`src/rtl/dispatch_credit_ctrl.sv`:
```
// dispatch_credit_ctrl: credit-based occupancy tracking for the ALU, branch,
// load/store and mult/div reservation stations and the ROB. Each class has a
// free-entry counter. Issued instructions charge credits and released entries
// return them. The registered counters drive the fullness flags that the
// issuer uses to stop.
// Optional feature: define CREDIT_CTRL_PERF_EN to add the o_stall_cycles
// performance counter.

package pkg_structures;
    // Instruction class as presented by the issuer.
    typedef enum logic [2:0] {
        AL = 3'd0,
        BR = 3'd1,
        LS = 3'd2,
        RB = 3'd3,
        MD = 3'd4,
        XX = 3'd5
    } instr_type_e;
endpackage

// One credit counter. The value is free entries, saturating at 0 and DEPTH.
module credit_ctr #(
    parameter int DEPTH = 8
) (
    input  logic       i_clock,
    input  logic       i_reset_n,
    input  logic       i_flush,
    input  logic [1:0] i_charge,
    input  logic [1:0] i_release,
    output logic       o_full,
    output logic       o_viol
);
    localparam int W = $clog2(DEPTH + 1);
    localparam logic [W-1:0]        DEPTH_W = W'(DEPTH);
    localparam logic signed [W+1:0] DEPTH_S = (W+2)'(DEPTH);

    logic [W-1:0]        r_cr;
    logic signed [W+1:0] w_cur, w_chg, w_rel, w_next;
    logic                w_under, w_over;

    // Two extra bits cover both -2 and DEPTH+2 without wrapping.
    assign w_cur   = {2'b00, r_cr};
    assign w_chg   = {{W{1'b0}}, i_charge};
    assign w_rel   = {{W{1'b0}}, i_release};
    assign w_next  = w_cur - w_chg + w_rel;
    assign w_under = (w_next < 0);
    assign w_over  = (w_next > DEPTH_S);

    // A threshold of 2 lets two same-class issues in one cycle always fit.
    assign o_full  = (r_cr < W'(2));
    // A flush discards the update, so it cannot report a violation.
    assign o_viol  = !i_flush && (w_under || w_over);

    // Counter update. Flush refills the counter, otherwise it saturates at the bounds.
    always_ff @(posedge i_clock or negedge i_reset_n) begin
        if (!i_reset_n)   r_cr <= DEPTH_W;
        else if (i_flush) r_cr <= DEPTH_W;
        else if (w_under) r_cr <= '0;
        else if (w_over)  r_cr <= DEPTH_W;
        else              r_cr <= w_next[W-1:0];
    end
endmodule

module dispatch_credit_ctrl #(
    parameter int ALU_DEPTH = 8,
    parameter int BR_DEPTH  = 4,
    parameter int LS_DEPTH  = 8,
    parameter int MD_DEPTH  = 4,
    parameter int ROB_DEPTH = 16
) (
    input  logic                                 i_clock,
    input  logic                                 i_reset_n,
    input  logic                                 i_flush,
    input  logic [1:0]                           i_issue_valid,
    input  pkg_structures::instr_type_e [1:0]    i_issue_type,
    input  logic [1:0]                           i_alu_release,
    input  logic [1:0]                           i_br_release,
    input  logic [1:0]                           i_ls_release,
    input  logic [1:0]                           i_md_release,
    input  logic [1:0]                           i_rob_release,
    output logic                                 o_full_alu,
    output logic                                 o_full_branch,
    output logic                                 o_full_load_store,
    output logic                                 o_full_mult_div,
    output logic                                 o_full_rob,
    output logic                                 o_credit_error
`ifdef CREDIT_CTRL_PERF_EN
    ,output logic [31:0]                         o_stall_cycles
`endif
);
    import pkg_structures::*;

    // Class index: 0 alu, 1 br, 2 ls, 3 md, 4 rob.
    localparam int NCLS = 5;

    logic [NCLS-1:0][1:0] w_charge;
    logic [NCLS-1:0][1:0] w_release;
    logic [NCLS-1:0]      w_full;
    logic [NCLS-1:0]      w_viol;
    logic                 r_err;

    assign w_release = {i_rob_release, i_md_release, i_ls_release, i_br_release, i_alu_release};

    // Charge per class. Every valid slot takes one ROB entry, and station classes also take one station entry.
    always_comb begin
        w_charge = '0;
        for (int s = 0; s < 2; s++) begin
            if (i_issue_valid[s]) begin
                w_charge[4] = w_charge[4] + 2'd1;
                case (i_issue_type[s])
                    AL:      w_charge[0] = w_charge[0] + 2'd1;
                    BR:      w_charge[1] = w_charge[1] + 2'd1;
                    LS:      w_charge[2] = w_charge[2] + 2'd1;
                    MD:      w_charge[3] = w_charge[3] + 2'd1;
                    default: ;
                endcase
            end
        end
    end

    for (genvar g = 0; g < NCLS; g++) begin : g_cls
        localparam int DEP = (g == 0) ? ALU_DEPTH :
                             (g == 1) ? BR_DEPTH  :
                             (g == 2) ? LS_DEPTH  :
                             (g == 3) ? MD_DEPTH  : ROB_DEPTH;
        credit_ctr #(.DEPTH(DEP)) u_ctr (
            .i_clock   (i_clock),
            .i_reset_n (i_reset_n),
            .i_flush   (i_flush),
            .i_charge  (w_charge[g]),
            .i_release (w_release[g]),
            .o_full    (w_full[g]),
            .o_viol    (w_viol[g])
        );
    end

    // Sticky protocol-violation flag. Only reset clears it.
    always_ff @(posedge i_clock or negedge i_reset_n) begin
        if (!i_reset_n)   r_err <= 1'b0;
        else if (|w_viol) r_err <= 1'b1;
    end

    assign o_full_alu        = w_full[0];
    assign o_full_branch     = w_full[1];
    assign o_full_load_store = w_full[2];
    assign o_full_mult_div   = w_full[3];
    assign o_full_rob        = w_full[4];
    assign o_credit_error    = r_err;

`ifdef CREDIT_CTRL_PERF_EN
    logic [31:0] r_stall;

    // Count cycles in which the issuer is throttled. Flush cycles are excluded and the count saturates.
    always_ff @(posedge i_clock or negedge i_reset_n) begin
        if (!i_reset_n)
            r_stall <= '0;
        else if (!i_flush && (|w_full) && (r_stall != 32'hFFFF_FFFF))
            r_stall <= r_stall + 32'd1;
    end

    assign o_stall_cycles = r_stall;
`endif
endmodule

```
`config.mk`:
```
export PLATFORM = ihp-sg13g2
export DESIGN_NAME = dispatch_credit_ctrl
export DESIGN_NICKNAME = d
export VERILOG_FILES = /design/src/rtl/dispatch_credit_ctrl.sv
export SDC_FILE = /design/constraint.sdc
export NUM_CORES = 1
export LEC_CHECK = 0
export ABC_AREA = 1
export BUFFER_PORTS_ARGS = -buffer_cell sg13g2_buf_2
export CAP_MARGIN = 40
export CORE_ASPECT_RATIO = 0.7
export CORE_UTILIZATION = 54
export CTS_CLUSTER_DIAMETER = 150
export DETAILED_ROUTE_END_ITERATION = 16
export PLACE_DENSITY = 0.8
export RECOVER_POWER = 50
export SYNTH_ARGS = -nofsm -noshare
export SYNTH_HDL_FRONTEND = slang
export SYNTH_HIERARCHICAL = 1
export SYNTH_SLANG_ARGS = --single-unit
```
`constraint.sdc`:
```
create_clock -name i_clock -period 1.44 [get_ports i_clock]
set_clock_uncertainty 0.1 [all_clocks]
set_input_delay 0.072 -clock i_clock [delete_from_list [all_inputs] [get_ports i_clock]]
set_output_delay 0.072 -clock i_clock [all_outputs]
set_load 0.02 [all_outputs]
```
==> metrics.cfg, run 1 <==
[outcome]
status = finished, violations left
violations = negative setup slack

[die]
initial_core_util_pct = 55.34
pin_count = 27
die_y_um = 104.5
tapCellCount = 0
rows = 18
dieWidth_um = 134.2
die-area_mm2 = 0.01402
core-area_mm2 = 0.006728

[power]
switchingPower_mw = 1.093
p_clk_share_pct = 8.8
switching_share_pct = 37.31
comb_power_share_pct = 57.4
powerDensity_mw_per_mm2 = 563.7
p_leak_nw = 130.3
p_int_mw = 1.837
ir_worst_vdd_uv = 9321
pwr-share-seq_pct = 33.9

[detailed_routing]
drc = 0
drtPass1Iterations = 4
drtIter0Drc = 132
wl_per_cell_um = 18.30
viasPerCell = 5.208
dr.max_layer_used = Metal4
drt-total-wl_um = 8528
metal4_length_um = 341
antenna_left = 0
metal2Wirelength_um = 4952
metal3_length_um = 3233
dr_total_vias = 2427

[timing]
final-max-slew-violation-count = 0
fin_crit_sh_pct = 112.7
period_needed_ns = 1.623
setup_viol = 11
timing.final.ws_setup_ns = -0.1832
slew_headroom_pct = 90.01
tightest_slew_ns = 0.2506
fmax_mhz = 616.1
drv_fanout = 0
hold_viol = 0
rsz0062_at_grt = true

[critical_path]
cpPeakStageDelay_ns = 0.17
critPathArrivalTime_ns = 1.59
critPathKind = in -> reg
worst_setup_path_end_kind = register
path_cells = buf_8 -> buf_1 -> nor2_1 -> nand2_1 -> nor2_2 -> xnor2_1 -> nand2_2 -> nand3_1 -> buf_1 -> nand3_1 -> nand2_2 -> nand3_1 -> nand2_1 -> nor2_2 -> nor4_2 -> nand2_1
slowest_stage = xnor2_1
crit_required_ns = 1.41
critPathBufInv = 3
startpoint_type = input port
crit_family = simple AND/OR/NAND/NOR gates
cp_max_fo = 4

[hold_path]
holdCritPathClass = in -> reg

[place]
portBuffers = 26
gp_congestion = 0.4706
hpwl_um = 6068
postPlaceCellArea_mm2 = 0.004532
place_inst = 428

[final_layout]
nets = 489
diodes = 0
drive_gt1_share_pct = 28.33
stdcell_area_mm2 = 0.005198
stdcell_count = 466
fill_cells = 314
area_growth_syn_to_layout_pct = 39.62

[cts]
h-tree-depth = 2
cts_tree = built
max-clock-path-buffers = 2
cts_buffers = 5
cts.clk_slew.worst_paths_ns = 0.04
clockRootBuffer = buf_4
clk_latency_ns = 0.19
clock-sinks = 20

[yosys]
synth_area_mm2 = 0.003723
yosysSeqAreaShare_pct = 26.32
yosys_warnings = 8
synth_seq_cells = 20
synth_top_area_cell = dfrbpq_1
yosys.cell_types.count = 26
synth_cells = 324
yosysTopAreaCellShare_pct = 26.32
synth.avg_cell_area_um2 = 11.49
yosys-top-cells-area = dfrbpq_1 26%, nand2_1 14%, xnor2_1 9.0%, nand2_2 6.4%, nor2_1 6.2%
postSynthNetCount = 345

[grt]
grt_overflow = 0
grt_use_total_pct = 8.000
grt_pass1_wl_um = 13070
antenna_found_initial = 0
grt_pass1_vias = 2352
grt_max_degree = 9

[job]
cap_violations = 0

[through the flow]
stage | TNS [ns] | hold slack [ns] | total power, mW | setup WS (ns) | util, %
after global placement | -1.425 | 0.1427 | 2.278 | -0.2469 | 67.37
after global routing | -2.268 | 0.02823 | 3.134 | -0.3204 | 77.27
after CTS | -0.08666 | 0.004450 | 2.657 | -0.06563 | 72.73
final | -0.6811 | 0.03536 | 2.930 | -0.1832 | 77.27
after detailed placement | -2.812 | 0.1570 | 2.326 | -0.4121 | 67.37
after floorplan | -0.02557 | 0.02472 | 1.856 | -0.02557 | -
[routing by layer]
metal	global-route usage [%]	vias to the layer above
Metal5	0	-
Metal4	0	0
Metal3	11.56	60
Metal2	21.72	1066
Metal1	-	1301
[Yosys cell counts (all sizes together)]
cell,instances
nand2b,13
xor2,7
a21oi,28
nor4,2
nand3,15
o21ai,1
dfrbpq,20
nand2,92
xnor2,23
nor2,42
a21o,2
nor2b,18
nor3,6
nand3b,2
nand4,2
and3,1
inv,48
or2,2
[flip-flops by register name, summed over array words and instances, names as in the netlist]
register,count
o_credit_error,1
g_cls.u_ctr/r_cr,19
[area by class of cell]
type | count | area [um^2] | area share [%]
sequential | 20 | 981.6 | 18.88
multi-input combinational | 256 | 2625 | 50.51
timing repair buffer | 137 | 1227 | 23.60
clock buffer | 5 | 72.58 | 1.396
inverter | 48 | 292.1 | 5.620
[kinds of logic (layout without fill, tap and decap cells)]
logic type             count (synthesis)  count (layout)  synth area share, %
AO/OA/AOI/OAI                         31              31                8.918
XOR/XNOR                              30              30                11.70
buffers and inverters                 48             190                7.407
flip-flops                            20              20                26.32
AND/OR/NAND/NOR                      195             195                45.66
[cells in the final DEF, fill, tap and decap left out]
cell,n
a21o_1,2
a21oi_1,11
a21oi_2,17
and3_1,1
buf_1,105
buf_16,1
buf_2,21
buf_4,5
buf_8,9
dfrbpq_1,19
dfrbpq_2,1
dlygate4sd3_1,1
inv_1,37
inv_2,8
inv_4,3
nand2_1,53
nand2_2,39
nand2b_1,11
nand2b_2,2
nand3_1,15
nand3b_1,2
nand4_1,2
nor2_1,25
nor2_2,17
nor2b_1,13
nor2b_2,5
nor3_1,3
nor3_2,3
nor4_1,1
nor4_2,1
o21ai_1,1
or2_1,2
xnor2_1,23
xor2_1,7
[power by group through the flow]
stage | Combinational (mW) | Sequential (mW) | Clock (mW)
floorplan | 0.877 | 0.979 | 0
global placement | 1.28 | 0.995 | 0
detailed placement | 1.33 | 0.996 | 0
CTS | 1.40 | 0.986 | 0.266
global route | 1.84 | 1.00 | 0.289
finish | 1.68 | 0.993 | 0.257
[timing repair]
item,in CTS,in global routing
setup endpoints to repair,5,16
pin swaps,24,45
hold buffers,1,0
cloned,0,0
resized for setup,26,36
endpoints found under the hold margin,1,0
setup buffers,20,16
[final timing paths]
check | from | to | slack (ns) | cells after the start
max in group asynchronous | i_reset_n | g_cls[2].u_ctr/r_cr[0]$_DFF_PN0_ | 0.82 | 2
worst min-delay path | i_flush | g_cls[3].u_ctr/r_cr[1]$_DFF_PN0_ | 0.04 | 3
worst max-delay path | i_issue_type[4] | o_credit_error$_DFFE_PN0P_ | -0.18 | 16
worst max register to register | g_cls[0].u_ctr/r_cr[1]$_DFF_PN0_ | o_credit_error$_DFFE_PN0P_ | -0.11 | 11
min in group asynchronous | i_reset_n | g_cls[3].u_ctr/r_cr[0]$_DFF_PN0_ | 0.09 | 1
worst min register to register | o_credit_error$_DFFE_PN0P_ | o_credit_error$_DFFE_PN0P_ | 0.26 | 2
[worst register-to-register path, stage by stage (launching register included)]
cell	delay [ns]
dfrbpq_1	0.23
xnor2_1	0.14
nand2_2	0.06
nand3_1	0.14
a21oi_2	0.15
xnor2_1	0.11
nor2_1	0.07
nand2_1	0.07
nand2_2	0.05
a21oi_2	0.09
nor4_2	0.17
nand2_1	0.06
Note: power is estimated with default switching activity, not from simulation.
==> run 2, diff against run 1 <==
--- a/config.mk
+++ b/config.mk
@@ -8,7 +8,6 @@
 export ABC_AREA = 1
 export BUFFER_PORTS_ARGS = -buffer_cell sg13g2_buf_2
 export CAP_MARGIN = 40
-export CORE_ASPECT_RATIO = 0.7
 export CORE_UTILIZATION = 54
 export CTS_CLUSTER_DIAMETER = 150
 export DETAILED_ROUTE_END_ITERATION = 16
==> run 2 against run 1 <==
The flow still finishes with violations (negative setup slack). Total power fell by 2.9%. Routed wire length fell by 2.6%. Maximum frequency rose by 4.4%. Hold slack got worse by 0.021 ns. Cell count fell by 3.4%. Die area fell by 0.66%. Setup slack improved by 0.068 ns. Combinational power fell by 4%. Largest cell class unchanged. Largest power group unchanged.
==> metrics.cfg, run 2 (synthesis gave the netlist of run 1 again) <==
[grt]
grt_overflow = 0
grt_pass1_wl_um = 12550
grt_max_degree = 9
grt_pass1_vias = 2235
antenna_found_initial = 0
grt_use_total_pct = 7.831

[place]
hpwl_um = 5894
postPlaceCellArea_mm2 = 0.004474
gp_congestion = 0.4706
place_inst = 420
portBuffers = 26

[detailed_routing]
wl_per_cell_um = 18.45
drt-total-wl_um = 8304
drtIter0Drc = 160
metal4_length_um = 730
metal3_length_um = 2941
drc = 0
dr_total_vias = 2430
antenna_left = 0
viasPerCell = 5.400
drtPass1Iterations = 4
metal2Wirelength_um = 4632

[cts]
cts_buffers = 5
clockRootBuffer = buf_4
clk_latency_ns = 0.19
h-tree-depth = 2
clock-sinks = 20
cts.clk_slew.worst_paths_ns = 0.04
cts_tree = built
max-clock-path-buffers = 2

[timing]
timing.final.ws_setup_ns = -0.1154
setup_viol = 11
rsz0062_at_grt = true
fmax_mhz = 642.9
period_needed_ns = 1.555
final-max-slew-violation-count = 0
slew_headroom_pct = 90.67
hold_viol = 0
drv_fanout = 0
tightest_slew_ns = 0.2339
fin_crit_sh_pct = 108.0

[job]
cap_violations = 0

[critical_path]
timing.rr.start = g_cls[0].u_ctr/r_cr[0]$_DFF_PN0_
critPathBufInv = 4
setup.worst_path.start = i_issue_valid[0]
crit_family = simple AND/OR/NAND/NOR gates
worst_setup_path_end_kind = register
crit_required_ns = 1.41
critPathKind = in -> reg
slowest_stage = nor4_2
startpoint_type = input port
critPathArrivalTime_ns = 1.52
cpPeakStageDelay_ns = 0.15
cp_max_fo = 4
path_cells = buf_16 -> inv_8 -> nor2_2 -> nand2_2 -> xnor2_1 -> buf_1 -> xnor2_1 -> nor2_2 -> a21oi_2 -> buf_2 -> nor2b_2 -> nor2b_1 -> nor2_2 -> nand2_2 -> nand2_2 -> a21oi_2 -> nor4_2 -> nand2_1

[final_layout]
diodes = 0
final_cell_mix = 87 x buf_1, 51 x nand2_1, 41 x nand2_2
stdcell_area_mm2 = 0.005186
drive_gt1_share_pct = 30.44
fin_util_pct = 79.13
final_common_cell = buf_1
largest_reg_flops = 19
area_growth_syn_to_layout_pct = 39.28
stdcell_count = 450
top_register = g_cls.u_ctr/r_cr
nets = 473
fill_cells = 283

[hold_path]
hold_start = i_flush
holdCritPathClass = in -> reg

[die]
tapCellCount = 0
rows = 21
pin_count = 27
die-area_mm2 = 0.01393
initial_core_util_pct = 56.81
die_y_um = 118.0
dieWidth_um = 118.0
core-area_mm2 = 0.006554

[power]
ir_worst_vdd_uv = 10970
powerDensity_mw_per_mm2 = 548.7
p_leak_nw = 125.6

[outcome]
status = finished, violations left
violations = negative setup slack

[run 2: changes by cell type in the layout (fill, tap and decap cells not counted), sizes merged]
cell  previous run  this run
buf            141       125
[run 2: timing repair]
item                       CTS  global route
hold endpoints to repair     2             0
setup endpoints to repair    9            14
pin swaps                   23            40
setup buffers                9            20
hold buffers                 1             0
resized for setup           28            41
[run 2: final cells by class]
cell class | count | area [um^2] | area share [%]
clock buffer | 5 | 72.58 | 1.400
inverter | 48 | 321.1 | 6.193
multi-input combinational | 256 | 2638 | 50.87
sequential | 20 | 981.6 | 18.93
timing repair buffer | 121 | 1172 | 22.60
[run 2: through the flow]
step	power [mW]	setup TNS, ns	hold WS (ns)	setup slack [ns]
2_1_floorplan	1.856	-0.02557	0.02472	-0.02557
3_3_place_gp	2.246	-1.469	0.1489	-0.2218
3_5_place_dp	2.313	-2.630	0.1540	-0.3192
4_1_cts	2.654	-0.01360	0.01206	-0.01360
5_1_grt	3.054	-2.038	0.02509	-0.2483
6_report	2.845	-0.6040	0.01457	-0.1154
[run 2: where the power goes]
| part | total (mW) | switching (mW) | internal (mW) |
|---|---|---|---|
| logic | 1.61 | 0.879 | 0.727 |
| registers | 0.992 | 0.0682 | 0.924 |
| clock network | 0.247 | 0.119 | 0.128 |
| total | 2.85 | 1.07 | 1.78 |
[run 2: layer usage]
| metal | share of wire [%] | track usage, % |
|---|---|---|
| Metal2 | 56 | 22.59 |
| Metal3 | 35 | 9.974 |
| Metal4 | 8.8 | 0.4785 |
| Metal5 | 0 | 0 |
[run 2: path summary, 6_finish.rpt]
kind / endpoint / slack [ns] / cells past startpoint
worst max-delay path: o_credit_error$_DFFE_PN0P_ / -0.12 / 18
worst min-delay path: g_cls[1].u_ctr/r_cr[1]$_DFF_PN0_ / 0.01 / 3
worst max register to register: o_credit_error$_DFFE_PN0P_ / -0.07 / 12
worst min register to register: o_credit_error$_DFFE_PN0P_ / 0.24 / 2
max in group asynchronous: g_cls[0].u_ctr/r_cr[3]$_DFF_PN1_ / 0.85 / 2
min in group asynchronous: g_cls[4].u_ctr/r_cr[2]$_DFF_PN0_ / 0.09 / 1
[run 2: tightest hold or removal path, stage by stage]
cell	delay [ns]
buf_2	0.08
or2_1	0.08
a21oi_1	0.03
==> run 3, diff against run 2 <==
--- a/config.mk
+++ b/config.mk
@@ -8,10 +8,11 @@
 export ABC_AREA = 1
 export BUFFER_PORTS_ARGS = -buffer_cell sg13g2_buf_2
 export CAP_MARGIN = 40
-export CORE_UTILIZATION = 54
+export CORE_UTILIZATION = 61
+export CTS_BUF_LIST = sg13g2_buf_4
 export CTS_CLUSTER_DIAMETER = 150
 export DETAILED_ROUTE_END_ITERATION = 16
-export PLACE_DENSITY = 0.8
+export PLACE_DENSITY = 0.85
 export RECOVER_POWER = 50
 export SYNTH_ARGS = -nofsm -noshare
 export SYNTH_HDL_FRONTEND = slang
==> constraint.sdc (replaced) <==
create_clock -name i_clock -period 1.6 [get_ports i_clock]
set_clock_uncertainty 0.1 [all_clocks]
set_input_delay 0.08 -clock i_clock [delete_from_list [all_inputs] [get_ports i_clock]]
set_output_delay 0.08 -clock i_clock [all_outputs]
set_load 0.02 [all_outputs]
==> run 3 against run 2 <==
The flow now finishes without violations. Global-route usage decreased by 0.20 points. Total power decreased by 19%. Hold slack improved by 0.025 ns. Register-to-register slack improved by 0.22 ns. Critical endpoint is now g_cls[2].u_ctr/r_cr[2]$_DFF_PN0_. Largest power group unchanged.
==> metrics.cfg, run 3 (synthesis gave the netlist of run 1 again) <==
[outcome]
status = complete, no violations

[detailed_routing]
drt-total-wl_um = 7287
metal2Wirelength_um = 4374
wl_per_cell_um = 17.07
drc = 0
metal4_length_um = 286
antenna_left = 0
viasPerCell = 5.211
drtIter0Drc = 142
drtPass1Iterations = 4
dr_total_vias = 2225
metal3_length_um = 2627

[final_layout]
final_common_cell = buf_1
area_growth_syn_to_layout_pct = 25.29
final_cell_mix = 72 x buf_1, 61 x nand2_1, 42 x inv_1
multi_input_area_mm2 = 0.002556
diodes = 0
largest_reg_flops = 19
stdcell_count = 427
fill_cells = 263
register_area_um2 = 979.8
top_register = g_cls.u_ctr/r_cr
nets = 450
fin_util_pct = 79.35
drive_gt1_share_pct = 25.06

[grt]
grt_overflow = 0
grt_use_total_pct = 7.636
grt_pass1_wl_um = 11150
metal3_usage_pct = 10.35
top_usage_layer = Metal2
grt_pass1_vias = 2007
grt_max_degree = 9
gr-usage-metal2_pct = 21.61
grt_use_metal4_pct = 0
antenna_found_initial = 0

[timing]
final-max-slew-violation-count = 0
hold_viol = 0
rsz0062_at_grt = true
period_needed_ns = 1.550
fmax_mhz = 645.1
tightest_slew_ns = 0.2354
drv_fanout = 0
fin_crit_sh_pct = 96.89
setup_viol = 0
slew_headroom_pct = 90.61

[power]
ir_worst_vdd_uv = 11690
p_leak_nw = 104.0
powerDensity_mw_per_mm2 = 493.3

[cts]
clockRootBuffer = buf_4
holdBufCountCts = 0
clk_latency_ns = 0.19
clock-sinks = 20
cts.clk_slew.worst_paths_ns = 0.04
h-tree-depth = 2
cts_tree = built
max-clock-path-buffers = 2
cts_buffers = 5

[critical_path]
worst_setup_path_end_kind = register
critical_path_depth = 18
critPathArrivalTime_ns = 1.52
crit_required_ns = 1.57
slowest_stage = nand3_1
rr_worst_depth = 13
crit_family = simple AND/OR/NAND/NOR gates
cpPeakStageDelay_ns = 0.15
path_cells = buf_2 -> buf_1 -> nand2_1 -> nor2_2 -> nand2_1 -> nand2_2 -> nand2b_2 -> nand2_1 -> nand3_1 -> buf_1 -> nand3b_1 -> nand3_1 -> nor2_1 -> nand2_1 -> nand2_2 -> buf_1 -> nand2_2 -> nor2_1
crit_path_frequent_cell = nand2_1
startpoint_type = input port
critPathKind = in -> reg
cp_max_fo = 3
critPathBufInv = 4

[die]
pin_count = 27
die-area_mm2 = 0.01280
initial_core_util_pct = 63.33
tapCellCount = 0
dieWidth_um = 113.1
die_y_um = 113.1
core-area_mm2 = 0.005879
rows = 20

[hold_path]
worstHoldPathCells = 4
holdCritPathClass = in -> reg

[place]
hpwl_um = 5803
gp_congestion = 0.4738
portBuffers = 26
place_inst = 408

[job]
cap_violations = 0

## run 3: changes by cell type in the layout (fill, tap and decap cells not counted), moves of 5 or more
cell / previous run / this run
buf_1: 87 / 72
nand2_1: 51 / 61
nand2_2: 41 / 31
a21oi_1: 12 / 19
a21oi_2: 16 / 9
buf_16: 5 / 0
## run 3: tightest hold or removal path: stages
cell and delay, ns:
buf_2 0.06, xnor2_1 0.08, nand2_1 0.04, a21oi_1 0.03
## run 3: layout make-up
cell class / count / share of cell area, %
Clock buffer: 5 / 1.556
Inverter: 48 / 6.068
Multi-Input combinational cell: 256 / 54.80
Sequential cell: 20 / 21.00
Timing Repair Buffer: 98 / 16.57
## run 3: routing by layer
layer | up-vias | share of wire, %
Metal1 | 1227 | -
Metal2 | 938 | 60
Metal3 | 60 | 36
Metal4 | 0 | 3.9
Metal5 | - | 0
## run 3: through the flow
step / hold WS, ns / worst slack, ns / TNS (ns) / total power, mW / area [um^2]
floorplan: 0.03272 / 0.06903 / 0 / 1.670 / 3723
global placement: 0.2061 / -0.06555 / -0.1222 / 1.950 / 4382
detailed placement: 0.2084 / -0.2027 / -0.8972 / 2.002 / 4382
CTS: 0.004564 / 0.002522 / 0 / 2.237 / 4454
global route: 0.05120 / -0.05808 / -0.2595 / 2.460 / 4665
finish: 0.03971 / 0.04982 / 0 / 2.301 / 4665
## run 3: worst paths after layout
path | from | to | slack [ns]
worst max-delay path | i_issue_type[4] | g_cls[2].u_ctr/r_cr[2]$_DFF_PN0_ | 0.05
worst max register to register | g_cls[0].u_ctr/r_cr[1]$_DFF_PN0_ | g_cls[0].u_ctr/r_cr[2]$_DFF_PN0_ | 0.15
worst min register to register | o_credit_error$_DFFE_PN0P_ | o_credit_error$_DFFE_PN0P_ | 0.24
max in group asynchronous | i_reset_n | g_cls[2].u_ctr/r_cr[0]$_DFF_PN0_ | 1.01
worst min-delay path | i_rob_release[0] | g_cls[4].u_ctr/r_cr[0]$_DFF_PN0_ | 0.04
min in group asynchronous | i_reset_n | g_cls[1].u_ctr/r_cr[2]$_DFF_PN1_ | 0.08
## run 3: report_power, final
group	switching, mW	internal, mW
registers	0.0581	0.829
clock network	0.113	0.115
logic	0.671	0.514
total	0.843	1.46
## run 3: repair_timing
action,in CTS,in global routing
resized for setup,0,27
endpoints found under the hold margin,0,0
endpoints found under the setup margin,0,7
setup buffers,0,15
